$ cat src/rtl/uart_tx_arbiter_if.sv
// uart_tx_arbiter_if
//   Bundles the requester-side and transmitter-side signals of the
//   uart_tx_arbiter.
//   Requester side:
//     req      - per-requester level request
//     req_data - packed bytes; requester i at [i*DATA_W +: DATA_W]
//     req_ack  - one-cycle pulse when a requester's frame completes
//     req_err  - one-cycle pulse when a requester's frame times out
//   Transmitter side (towards uart_tx):
//     start_tx - one-cycle launch pulse
//     data_tx  - byte, held stable for the whole frame
//     tx_done  - completion pulse from uart_tx
//   Modports: master = arbiter, slave = requesters + transmitter.
interface uart_tx_arbiter_if #(
  parameter int NUM_REQ = 4,
  parameter int DATA_W  = 8
);
  logic [NUM_REQ-1:0]        req;
  logic [NUM_REQ*DATA_W-1:0] req_data;
  logic [NUM_REQ-1:0]        req_ack;
  logic [NUM_REQ-1:0]        req_err;
  logic                      start_tx;
  logic [DATA_W-1:0]         data_tx;
  logic                      tx_done;

  modport master (
    input  req, req_data, tx_done,
    output req_ack, req_err, start_tx, data_tx
  );

  modport slave (
    output req, req_data, tx_done,
    input  req_ack, req_err, start_tx, data_tx
  );
endinterface

$ cat src/rtl/uart_tx_arbiter.sv
// uart_tx_arbiter
//   Round-robin arbiter/sequencer sharing one uart_tx between NUM_REQ byte
//   requesters, with a watchdog that recovers from a transmitter that never
//   reports tx_done.
//   Ports:
//     clk          - system clock, rising edge
//     rst_n        - asynchronous active-low reset
//     bus          - uart_tx_arbiter_if.master (req/ack/err and uart_tx side)
//     timeout_clr  - synchronous clear of timeout_flag (a new timeout wins)
//     busy         - high whenever the FSM is not IDLE
//     grant_id     - index of the current or last granted requester
//     timeout_flag - sticky, set on any timeout
//   All outputs are registered.
module uart_tx_arbiter #(
  parameter int NUM_REQ        = 4,
  parameter int DATA_W         = 8,
  parameter int TIMEOUT_CYCLES = 65535,
  parameter int GAP_CYCLES     = 2,
  localparam int IDW           = $clog2(NUM_REQ)
) (
  input  logic                 clk,
  input  logic                 rst_n,
  uart_tx_arbiter_if.master    bus,
  input  logic                 timeout_clr,
  output logic                 busy,
  output logic [IDW-1:0]       grant_id,
  output logic                 timeout_flag
);

  localparam int CNT_W = (TIMEOUT_CYCLES > 2) ? $clog2(TIMEOUT_CYCLES) : 1;
  localparam logic [CNT_W-1:0] CNT_TERM = CNT_W'(TIMEOUT_CYCLES - 1);
  localparam int GAP_W = (GAP_CYCLES > 2) ? $clog2(GAP_CYCLES) : 1;
  localparam logic [GAP_W-1:0] GAP_LAST = GAP_W'((GAP_CYCLES > 0) ? GAP_CYCLES - 1 : 0);
  localparam logic [NUM_REQ-1:0] ONE_HOT0 = NUM_REQ'(1);

  typedef enum logic [1:0] {
    S_IDLE   = 2'd0,
    S_LAUNCH = 2'd1,
    S_WAIT   = 2'd2,
    S_GAP    = 2'd3
  } state_t;

  state_t              state_reg;
  logic [CNT_W-1:0]    cnt_reg;
  logic [GAP_W-1:0]    gap_reg;
  logic [IDW-1:0]      last_grant_reg;
  logic [IDW-1:0]      grant_id_reg;
  logic [DATA_W-1:0]   data_tx_reg;
  logic                start_tx_reg;
  logic [NUM_REQ-1:0]  req_ack_reg;
  logic [NUM_REQ-1:0]  req_err_reg;
  logic                busy_reg;
  logic                timeout_flag_reg;

  // Per-requester view of the packed data bus.
  logic [DATA_W-1:0] req_bytes [NUM_REQ];

  generate
    for (genvar gi = 0; gi < NUM_REQ; gi++) begin : g_unpack
      assign req_bytes[gi] = bus.req_data[gi*DATA_W +: DATA_W];
    end
  endgenerate

  // Round-robin pick: scan offsets NUM_REQ..1 from last_grant so that the
  // smallest offset with a pending request is the one left standing.
  // Offset NUM_REQ is last_grant itself, so a lone requester is still served.
  logic           sel_valid;
  logic [IDW-1:0] sel_idx;
  logic [IDW-1:0] cand;
  int             cand_int;

  always_comb begin
    sel_valid = 1'b0;
    sel_idx   = '0;
    cand      = '0;
    cand_int  = 0;
    for (int k = NUM_REQ; k >= 1; k--) begin
      cand_int = int'(last_grant_reg) + k;
      if (cand_int >= NUM_REQ) cand_int = cand_int - NUM_REQ;
      cand = IDW'(cand_int);
      if (bus.req[cand]) begin
        sel_valid = 1'b1;
        sel_idx   = cand;
      end
    end
  end

  // Single FSM; every output is a register updated alongside the state.
  // Watchdog: cnt_reg is 0 in the first WAIT cycle, so the terminal count is
  // seen on the TIMEOUT_CYCLES-th WAIT cycle and req_err is visible the cycle
  // after, exactly like req_ack follows tx_done.
  always_ff @(posedge clk or negedge rst_n) begin
    if (!rst_n) begin
      state_reg        <= S_IDLE;
      cnt_reg          <= '0;
      gap_reg          <= '0;
      last_grant_reg   <= IDW'(NUM_REQ - 1);
      grant_id_reg     <= '0;
      data_tx_reg      <= '0;
      start_tx_reg     <= 1'b0;
      req_ack_reg      <= '0;
      req_err_reg      <= '0;
      busy_reg         <= 1'b0;
      timeout_flag_reg <= 1'b0;
    end else begin
      start_tx_reg <= 1'b0;
      req_ack_reg  <= '0;
      req_err_reg  <= '0;
      // A timeout set later in this block overrides this clear.
      if (timeout_clr) timeout_flag_reg <= 1'b0;

      case (state_reg)
        S_IDLE: begin
          if (sel_valid) begin
            grant_id_reg <= sel_idx;
            data_tx_reg  <= req_bytes[sel_idx];
            start_tx_reg <= 1'b1;
            busy_reg     <= 1'b1;
            state_reg    <= S_LAUNCH;
          end
        end

        S_LAUNCH: begin
          cnt_reg   <= '0;
          state_reg <= S_WAIT;
        end

        S_WAIT: begin
          if (bus.tx_done || (cnt_reg == CNT_TERM)) begin
            // Done takes priority over a simultaneous terminal count.
            if (bus.tx_done) begin
              req_ack_reg <= ONE_HOT0 << grant_id_reg;
            end else begin
              req_err_reg      <= ONE_HOT0 << grant_id_reg;
              timeout_flag_reg <= 1'b1;
            end
            last_grant_reg <= grant_id_reg;
            gap_reg        <= '0;
            if (GAP_CYCLES == 0) begin
              state_reg <= S_IDLE;
              busy_reg  <= 1'b0;
            end else begin
              state_reg <= S_GAP;
            end
          end else if (cnt_reg != '1) begin
            cnt_reg <= cnt_reg + CNT_W'(1);
          end
        end

        S_GAP: begin
          if (gap_reg == GAP_LAST) begin
            state_reg <= S_IDLE;
            busy_reg  <= 1'b0;
          end else begin
            gap_reg <= gap_reg + GAP_W'(1);
          end
        end

        default: begin
          state_reg <= S_IDLE;
          busy_reg  <= 1'b0;
        end
      endcase
    end
  end

  assign bus.start_tx = start_tx_reg;
  assign bus.data_tx  = data_tx_reg;
  assign bus.req_ack  = req_ack_reg;
  assign bus.req_err  = req_err_reg;
  assign busy         = busy_reg;
  assign grant_id     = grant_id_reg;
  assign timeout_flag = timeout_flag_reg;

endmodule

$ cat src/flat_wrapper.sv
// flat-port wrapper written by rule: the top's interface ports become plain ports
module uart_tx_arbiter_flat 
#(
  parameter int NUM_REQ        = 4,
  parameter int DATA_W         = 8,
  parameter int TIMEOUT_CYCLES = 65535,
  parameter int GAP_CYCLES     = 2,
  localparam int IDW           = $clog2(NUM_REQ)
)
  (clk, rst_n, timeout_clr, busy, grant_id, timeout_flag, bus_req, bus_req_data, bus_tx_done, bus_req_ack, bus_req_err, bus_start_tx, bus_data_tx);
  uart_tx_arbiter_if #(.NUM_REQ(NUM_REQ), .DATA_W(DATA_W)) bus_i ();
  input  logic clk;
  input  logic rst_n;
  input  logic timeout_clr;
  output logic busy;
  output logic [IDW-1:0] grant_id;
  output logic timeout_flag;
  input wire logic [$bits(bus_i.req)-1:0] bus_req;
  input wire logic [$bits(bus_i.req_data)-1:0] bus_req_data;
  input wire logic [$bits(bus_i.tx_done)-1:0] bus_tx_done;
  output wire logic [$bits(bus_i.req_ack)-1:0] bus_req_ack;
  output wire logic [$bits(bus_i.req_err)-1:0] bus_req_err;
  output wire logic [$bits(bus_i.start_tx)-1:0] bus_start_tx;
  output wire logic [$bits(bus_i.data_tx)-1:0] bus_data_tx;
  assign bus_i.req = bus_req;
  assign bus_i.req_data = bus_req_data;
  assign bus_i.tx_done = bus_tx_done;
  assign bus_req_ack = bus_i.req_ack;
  assign bus_req_err = bus_i.req_err;
  assign bus_start_tx = bus_i.start_tx;
  assign bus_data_tx = bus_i.data_tx;
  uart_tx_arbiter #(.NUM_REQ(NUM_REQ), .DATA_W(DATA_W), .TIMEOUT_CYCLES(TIMEOUT_CYCLES), .GAP_CYCLES(GAP_CYCLES)) u_core (.clk(clk), .rst_n(rst_n), .bus(bus_i), .timeout_clr(timeout_clr), .busy(busy), .grant_id(grant_id), .timeout_flag(timeout_flag));
endmodule
$ cat config.mk
export PLATFORM = ihp-sg13g2
export DESIGN_NAME = uart_tx_arbiter_flat
export DESIGN_NICKNAME = d
export VERILOG_FILES = /design/src/rtl/uart_tx_arbiter_if.sv /design/src/rtl/uart_tx_arbiter.sv /design/src/flat_wrapper.sv
export SDC_FILE = /design/constraint.sdc
export NUM_CORES = 1
export LEC_CHECK = 0
export BUFFER_PORTS_ARGS = -buffer_cell sg13g2_buf_4
export CORE_UTILIZATION = 45
export DETAILED_ROUTE_END_ITERATION = 8
export PLACE_DENSITY = 0.68
export REMOVE_ABC_BUFFERS = 1
export SLEW_MARGIN = 20
export SYNTH_ARGS = -nofsm -noshare
export SYNTH_HDL_FRONTEND = slang
export SYNTH_SLANG_ARGS = --single-unit
$ cat constraint.sdc
create_clock -name clk -period 1.7 [get_ports clk]
set_clock_uncertainty 0.15 [all_clocks]
set_input_delay 0 -clock clk [delete_from_list [all_inputs] [get_ports clk]]
set_output_delay 0 -clock clk [all_outputs]
set_load 0.02 [all_outputs]
==> results of run 1 <==
## layer usage
layer,wire (um),up-vias
Metal4,331,3
Metal5,35,-
Metal3,4770,66
Metal2,5363,1255
Metal1,-,1418
## tightest hold or removal path, stage by stage
cell and delay, ns:
buf_4 0.07, nand3_1 0.06, nand3_1 0.05, o21ai_1 0.08, nand4_1 0.05
## power by group through the flow
| stage | clock, mW | combinational (mW) | sequential [mW] |
|---|---|---|---|
| final | 0.431 | 1.32 | 1.80 |
| after global routing | 0.490 | 1.45 | 1.83 |
| after CTS | 0.449 | 1.27 | 1.81 |
| after detailed placement | 0 | 1.20 | 1.82 |
| after global placement | 0 | 1.18 | 1.82 |
| after floorplan | 0 | 0.583 | 1.90 |
## cells in the final DEF (no fill, tap or decap), types with 15 or more instances in the layout
cell type      netlist  final
buf_4                3     70
o21ai_1             45     45
dfrbpq_1            42     42
buf_1               10     34
nand2_1             33     33
dlygate4sd3_1        0     33
nand3_1             27     27
nand4_1             21     21
inv_1               14     20
a21oi_1             15     15
## cell type report
cell class	instances	area, um2
Inverter	14	76.20
Fill cell	523	3616
Timing Repair Buffer	132	1707
Clock buffer	9	130.6
Multi-Input combinational cell	244	2428
Clock inverter	6	32.66
Sequential cell	42	2058
## worst max-delay path by stage
stage,start,end,cells after the start
2_1_floorplan,u_core.cnt_reg[9],u_core.cnt_reg[4],5
3_3_place_gp,u_core.cnt_reg[9],u_core.cnt_reg[9],5
3_5_place_dp,u_core.cnt_reg[9],u_core.cnt_reg[4],5
4_1_cts,u_core.last_grant_reg[1],u_core.bus.data_tx[5],6
5_1_grt,u_core.last_grant_reg[1],u_core.bus.data_tx[5],6
6_report,u_core.last_grant_reg[1],u_core.bus.data_tx[5],6
## cell families (layout without fill, tap and decap cells)
| kind of cell | after synthesis | after routing | synth area share (%) |
|---|---|---|---|
| flops | 42 | 42 | 43.28 |
| mux | 9 | 9 | 3.435 |
| compound gates | 76 | 76 | 15.69 |
| xor+xnor | 2 | 2 | 0.6107 |
| buf+inv | 34 | 161 | 5.687 |
| simple gates | 157 | 157 | 31.30 |
## through the flow
stage          setup TNS, ns  hold WS, ns  cell area (um2)
2_1_floorplan              0     -0.07618             4560
3_3_place_gp               0     0.005026             5674
3_5_place_dp               0     0.002835             5674
4_1_cts                    0     0.006510             6376
5_1_grt              -0.1600      0.03208             6432
6_report                   0      0.01631             6432
## what timing repair did
item | CTS | global route
hold buffers | 33 | 0
setup buffers | 0 | 7
hold endpoints to repair | 31 | 0
resized for setup | 0 | 2
setup endpoints to repair | 0 | 14
==> impl_metrics.toml, run 1 <==
[outcome]
status = "complete, no violations"

[timing]
slew_headroom_pct = 86.97
setup_viol = 0
finalCritPeriodShare_pct = 98.36
period_minus_slack_ns = 1.672
hold_viol_final = 0
tightestPinTransition_ns = 0.3267
clock.fmax_mhz = 598.0
slew_violations = 0
rsz0062_at_grt = "true"
worst_slack_ns = 0.02789
drv_fanout = 0

[setup_path]
rrSetupSlack_ns = 0.03
r2r_start = "u_core.last_grant_reg[1]"
crit_family = "buffers and inverters"
r2r_cells = 6
path_cells = "a21oi_1 -> a221oi_1 -> inv_1 -> nand4_1 -> nand4_1 -> dlygate4sd3_1"
worst-setup-path-type = "register to register"
endpoint_kind = "register"
cpMostUsedCell = "nand4_1"
start_kind = "register"
max_stage_delay_ns = 0.41
path_max_fanout = 8
arrival_ns = 1.63
critPathBufInv = 2
crit_required_ns = 1.65
timing.rr.end = "u_core.bus.data_tx[5]"
cpMaxStageDelayCell = "dlygate4sd3_1"

[route]
first_pass_iters = 4
antenna_left = 0
vias_per_cell = 6.134
num_vias = 2742
drc = 0
totalWireLength_mm = 10.50
drtIter0Drc = 252
wl_per_cell_um = 23.49

[worst_hold_path]
hold_path.class = "input port to register"
hp-start = "bus_req_data[27]"
min_to = "u_core.bus.data_tx[3]"
holdPathStages = 5

[layout]
final_layout_size_suffix_gt1_share_pct = 18.12
num_antenna_cells = 0
final_nets = 483
finalNonFillerCells = 447
largest_register_ffs = 16
area_growth_pct = 35.31
post-route-util_pct = 64.01

[clocking]
path_clk_slew_ns = 0.05
insertion_delay_ns = 0.22
clock_path_buffers = 2
cts.root.buffer_cell = "buf_4"
clkSinkCount = 42
cts_tree = "built"
htreeDepth = 3
cts_buffers = 9

[global_routing]
busiest_layer = "Metal2"
grt_overflow_total = 0
use_metal2_pct = 19.21
grt_pass1_wl_mm = 16.97
grt_antenna_before_repair = 0
grt_max_degree = 9
globalRoutemetal4Util_pct = 0
metal3_usage_pct = 12.27
grt_usage_pct = 7.657
grt_pass1_vias = 2806

[pwr]
finalPower_mw = 3.552
swShare_pct = 29.80
leakagePower_nw = 271.4
pwr-share-seq_pct = 50.8
power.density_nw_per_um2 = 552.2
clkPwrFrac_pct = 12.1
peakVddDrop_uv = 3916
power_switching_mw = 1.058
power.internal_mw = 2.493
combPwrFrac_pct = 37.1

[die]
dieWidth_um = 137.8
die_y_um = 137.8
tap_cells = 0
core_area_um2 = 10050
dieArea_um2 = 18980
pin_count = 61
initial_utilization_pct = 47.31
rows = 26

[synthesis]
synth_area_leaders = "dfrbpq_1 43%, o21ai_1 8.6%, nand3_1 5.2%"
yosysTopAreaCell = "dfrbpq_1"
synth_common_cells = "45 x o21ai_1, 42 x dfrbpq_1, 33 x nand2_1"
syn_area_um2 = 4754
ys_seq_area_share_pct = 43.28
synthesis.instances = 320
synthDistinctLibCells = 31
synth-warning-count = 1
synth_top_area_share_pct = 43.28
yosysMostFrequentCell = "o21ai_1"
ys.flop_type = "dfrbpq_1"
ys_ff_latch = 42
syn_area_per_cell_um2 = 14.86

[place]
hpwlAfterDp_mm = 8.090
dpl_worst_slack_ns = 0.09607
dp.cells = 392
io_buffers = 60
globalplace.congestion = 0.5136

[flow_run]
maxCapViolCount = 0
(Power assumes the default switching activity.)
==> run 2, diff against run 1 <==
--- a/config.mk
+++ b/config.mk
@@ -6,6 +6,7 @@
 export NUM_CORES = 1
 export LEC_CHECK = 0
 export BUFFER_PORTS_ARGS = -buffer_cell sg13g2_buf_4
+export CORE_MARGIN = 24
 export CORE_UTILIZATION = 45
 export DETAILED_ROUTE_END_ITERATION = 8
 export PLACE_DENSITY = 0.68
==> run 2 against run 1 <==
  * First-iteration DRC count fell by 29%
  * Register-to-register slack improved by 0.11 ns
  * Count of clock-buffer cells in the layout did not move
  * Die area rose by 20%
  * Sequential share of layout area rose by 0.19 points
  * Setup slack improved by 0.11 ns
  * Critical path depth did not move
  * Combinational power barely moved
  * Fmax rose by 7.2%
  * Final cell count fell by 1.6%
  * Non-clock buffer count fell by 7
  * Core utilization fell by 0.68 points
==> impl_metrics.toml, run 2 (synthesis results as in run 1) <==
[layout]
filler_cell_count = 511
final_design_area_no_fill_um2 = 6394
layout_commonest_cell = "buf_4"
largest_register_ffs = 16
num_antenna_cells = 0
final_nets = 476
mostFrequentLayoutCells = "69 x buf_4, 45 x o21ai_1, 42 x dfrbpq_1, 34 x dlygate4sd3_1, 33 x nand2_1"
final_layout_size_suffix_gt1_share_pct = 17.73
finalNonFillerCells = 440
area_growth_pct = 34.50

[place]
dpl_cell_area_um2 = 5675
io_buffers = 60
dp.cells = 391
hpwlAfterDp_mm = 8.280
dpl_worst_slack_ns = 0.1742
globalplace.congestion = 0.4904

[timing]
period_minus_slack_ns = 1.559
slew_headroom_pct = 84.91
hold_viol_final = 0
clock.fmax_mhz = 641.3
slew_violations = 0
finalSetupTns_ns = 0
tightestPinTransition_ns = 0.3783
rsz0062_at_grt = "false"
setup_viol = 0
worst_slack_ns = 0.1408
drv_fanout = 0
finalCritPeriodShare_pct = 91.72

[clocking]
path_clk_slew_ns = 0.05
clkSinkCount = 42
cts-resized-gates = 0
clock_path_buffers = 2
insertion_delay_ns = 0.22
cts_tree = "built"
htreeDepth = 3
cts_buffers = 9
cts.root.buffer_cell = "buf_4"

[die]
dieWidth_um = 150.8
pin_count = 61
die_y_um = 150.8
dieArea_um2 = 22730
initial_utilization_pct = 47.09
tap_cells = 0
rows = 26
core_area_um2 = 10100

[route]
wl_per_cell_um = 24.73
num_vias = 2704
first_pass_iters = 4
drc = 0
dr_wl_metal4_um = 267
vias_per_cell = 6.145
antenna_left = 0
drtIter0Drc = 179
totalWireLength_mm = 10.88
drt-metal2-wl_mm = 5.941
wl_metal3_mm = 4.648

[pwr]
peakVddDrop_uv = 5670
power_switching_mw = 1.050
finalPower_mw = 3.508
clkPwrFrac_pct = 12.1
power.density_nw_per_um2 = 548.6
swShare_pct = 29.94
power.internal_mw = 2.457
leakagePower_nw = 282.1
pwr-share-seq_pct = 51.2
combPwrFrac_pct = 36.7

[worst_hold_path]
hold_path.class = "input port to register"

[setup_path]
endpoint_kind = "register"
arrival_ns = 1.50
crit_required_ns = 1.64
worst-setup-path-type = "register to register"
path_max_fanout = 7
start_kind = "register"

[global_routing]
grt_antenna_before_repair = 0
grt_max_degree = 9
grt_pass1_wl_mm = 17.01
grt_pass1_vias = 2664
grt_overflow_total = 0
grt_usage_pct = 6.655

[outcome]
status = "complete, no violations"

[flow_run]
maxCapViolCount = 0
## run 2: cell types whose count changed in the layout (fill, tap and decap cells not counted), sizes merged
cell         before  now
buf             108  100
dlygate4sd3      33   34
## run 2: repair_timing
action	CTS	global route
setup buffers	0	0
endpoints found under the hold margin	29	0
hold buffers	34	0
## run 2: area by class of cell
cell class | instances | area (um2) | area share (%)
inverters | 14 | 76.20 | 1.192
clock inverters | 6 | 32.66 | 0.5108
repair buffers | 125 | 1671 | 26.14
clock buffers | 9 | 130.6 | 2.043
multi-input cells | 244 | 2426 | 37.94
flip-flops and latches | 42 | 2058 | 32.18
## run 2: critical path, cell delays in order (launching register included)
cell      delay [ns]
dfrbpq_1        0.24
and3_2          0.18
nand4_1         0.21
o21ai_1         0.31
buf_1           0.18
a22oi_1         0.08
o21ai_1         0.08
## run 2: metrics by stage
stage          hold slack [ns]  utilization (%)
4_1_cts               0.007288            63.34
2_1_floorplan         -0.07618                -
5_1_grt                0.01638            63.34
6_report               0.01482            63.34
3_3_place_gp          0.001159            56.22
3_5_place_dp          0.002427            56.22
## run 2: per-layer routing
layer   global-route usage [%]  share of wire (%)  up-vias
Metal5                       0               0.20        -
Metal4                       0                2.5       10
Metal3                   10.36                 43       65
Metal2                   17.03                 55     1220
Metal1                       -                  -     1409
## run 2: final timing paths
| path | depth (start not counted) | slack (ns) | start | endpoint |
|---|---|---|---|---|
| max | 6 | 0.14 | u_core.cnt_reg[9] | u_core.cnt_reg[2] |
| min | 5 | 0.01 | bus_req_data[26] | u_core.bus.data_tx[2] |
| max reg2reg | 6 | 0.14 | u_core.cnt_reg[9] | u_core.cnt_reg[2] |
| min reg2reg | 2 | 0.15 | u_core.timeout_flag | u_core.timeout_flag |
| max in group asynchronous | 4 | 0.65 | rst_n | u_core.cnt_reg[14] |
| min in group asynchronous | 2 | 0.21 | rst_n | u_core.bus.req_ack[0] |
## run 2: power groups by stage
| stage | Combinational [mW] | Sequential, mW | Clock [mW] |
|---|---|---|---|
| floorplan | 0.583 | 1.90 | 0 |
| global placement | 1.21 | 1.81 | 0 |
| detailed placement | 1.23 | 1.82 | 0 |
| CTS | 1.28 | 1.80 | 0.443 |
| global route | 1.41 | 1.82 | 0.479 |
| finish | 1.29 | 1.80 | 0.426 |
==> run 3, diff against run 2 <==
--- a/config.mk
+++ b/config.mk
@@ -9,7 +9,9 @@
 export CORE_MARGIN = 24
 export CORE_UTILIZATION = 45
 export DETAILED_ROUTE_END_ITERATION = 8
+export GPL_ROUTABILITY_DRIVEN = 0
 export PLACE_DENSITY = 0.68
+export RECOVER_POWER = 100
 export REMOVE_ABC_BUFFERS = 1
 export SLEW_MARGIN = 20
 export SYNTH_ARGS = -nofsm -noshare
==> run 3 against run 2 <==
  * Critical path depth stayed put
  * Sequential share of layout area grew 0.93 points
  * Clock power is essentially flat
  * Count of clock-buffer cells in the layout did not move
  * Combinational power is 9% lower
  * Die area did not move
  * First-iteration DRC count is 20% higher
  * Sequential power about the same
  * Worst hold slack better by 0.0048 ns
  * Critical path type unchanged
  * Highest routed layer is now Metal4
==> impl_metrics.toml, run 3 (synthesis results as in run 1) <==
[place]
io_buffers = 60
hpwlAfterDp_mm = 8.280
dpl_cell_area_um2 = 5675
dpl_worst_slack_ns = 0.1742

[die]
die_y_um = 150.8
dieWidth_um = 150.8
initial_utilization_pct = 47.09
tap_cells = 0
pin_count = 61
dieArea_um2 = 22730
core_area_um2 = 10100
rows = 26

[timing]
worst_slack_ns = 0.1323
tightestPinTransition_ns = 0.3184
rsz0062_at_grt = "false"
clock.fmax_mhz = 637.9
slew_headroom_pct = 87.30
slew_violations = 0
hold_viol_final = 0
finalSetupTns_ns = 0
finalCritPeriodShare_pct = 92.22
drv_fanout = 0
setup_viol = 0
period_minus_slack_ns = 1.568

[layout]
layout_commonest_cell = "buf_1"
largest_register_ffs = 16
num_antenna_cells = 0
mostFrequentLayoutCells = "51 x buf_1, 47 x buf_4, 45 x o21ai_1, 42 x dfrbpq_1, 34 x dlygate4sd3_1"
final_design_area_no_fill_um2 = 6214
final_layout_size_suffix_gt1_share_pct = 12.27
area_growth_pct = 30.73
final_nets = 476

[setup_path]
startpoint = "u_core.cnt_reg[9]"
r2r_start = "u_core.cnt_reg[9]"
arrival_ns = 1.51
start_kind = "register"
path_max_fanout = 7
crit_required_ns = 1.64
rrSetupSlack_ns = 0.13
worst-setup-path-type = "register to register"
endpoint_kind = "register"

[route]
num_vias = 2676
drc = 0
wl_per_cell_um = 24.66
totalWireLength_mm = 10.85
first_pass_iters = 4
wl_metal3_mm = 4.647
vias_per_cell = 6.082
dr_wl_metal4_um = 325
drt-metal2-wl_mm = 5.877
antenna_left = 0
drtIter0Drc = 215

[clocking]
cts.root.buffer_cell = "buf_4"
insertion_delay_ns = 0.22
clock_path_buffers = 2
cts_buffers = 9
cts_tree = "built"
path_clk_slew_ns = 0.05
cts-resized-gates = 0
clkSinkCount = 42
htreeDepth = 3

[outcome]
status = "complete, no violations"

[global_routing]
grt_pass1_vias = 2664
grt_antenna_before_repair = 0
grt_max_degree = 9
grt_usage_pct = 6.655
globalRoutemetal4Util_pct = 0
busiest_layer = "Metal2"
use_metal2_pct = 17.03
grt_pass1_wl_mm = 17.01
metal3_usage_pct = 10.36
grt_overflow_total = 0

[pwr]
leakagePower_nw = 286.2
power.density_nw_per_um2 = 544.7
peakVddDrop_uv = 5577

[flow_run]
maxCapViolCount = 0

[worst_hold_path]
hold_path.class = "input port to register"
hp-start = "bus_req_data[26]"
-- run 3: cell count changes in the layout (fill, tap and decap cells not counted) --
cell,change
buf_4,-22
buf_1,+23
nor2b_1,+1
nor2b_2,-1
buf_8,-1
-- run 3: area by class of cell --
| type | count | area [um2] |
|---|---|---|
| Timing Repair Buffer | 125 | 1495 |
| Clock buffer | 9 | 130.6 |
| Fill cell | 533 | 3881 |
| Clock inverter | 6 | 32.66 |
| Sequential cell | 42 | 2058 |
| Inverter | 14 | 76.20 |
| Multi-Input combinational cell | 244 | 2422 |
-- run 3: worst paths after layout --
path,to,cells past startpoint
min in group asynchronous,u_core.bus.req_ack[0],2
max in group asynchronous,u_core.cnt_reg[15],4
worst min register to register,u_core.timeout_flag,2
worst max register to register,u_core.cnt_reg[2],6
worst min-delay path,u_core.bus.data_tx[2],5
worst max-delay path,u_core.cnt_reg[2],6
-- run 3: where the power goes --
group | internal [mW] | switching (mW)
Combinational | 0.472 | 0.700
Sequential | 1.67 | 0.116
Clock | 0.205 | 0.221
-- run 3: stage by stage --
| step | util, % | instances | hold WS [ns] | power, mW |
|---|---|---|---|---|
| floorplan | - | 300 | -0.07618 | 2.484 |
| finish | 61.56 | 440 | 0.01963 | 3.385 |
| detailed placement | 56.22 | 391 | 0.002427 | 3.042 |
| CTS | 63.34 | 440 | 0.007288 | 3.522 |
| global placement | 56.22 | 391 | 0.001159 | 3.024 |
| global route | 61.56 | 440 | 0.01625 | 3.590 |
-- run 3: timing repair --
item	CTS	global route
hold buffers	34	0
endpoints found under the setup margin	0	0
hold endpoints to repair	29	0
setup buffers	0	0
-- run 3: metal layers --
metal / part of all wire, % / up-vias
Metal5: 0 / -
Metal4: 3.0 / 0
Metal3: 43 / 67
Metal2: 54 / 1203
Metal1: - / 1406
-- run 3: worst max-delay path: stages, from the launching register on --
cell,delay [ns]
dfrbpq_1,0.24
and3_2,0.18
nand4_1,0.21
o21ai_1,0.31
buf_1,0.18
a22oi_1,0.08
o21ai_1,0.09
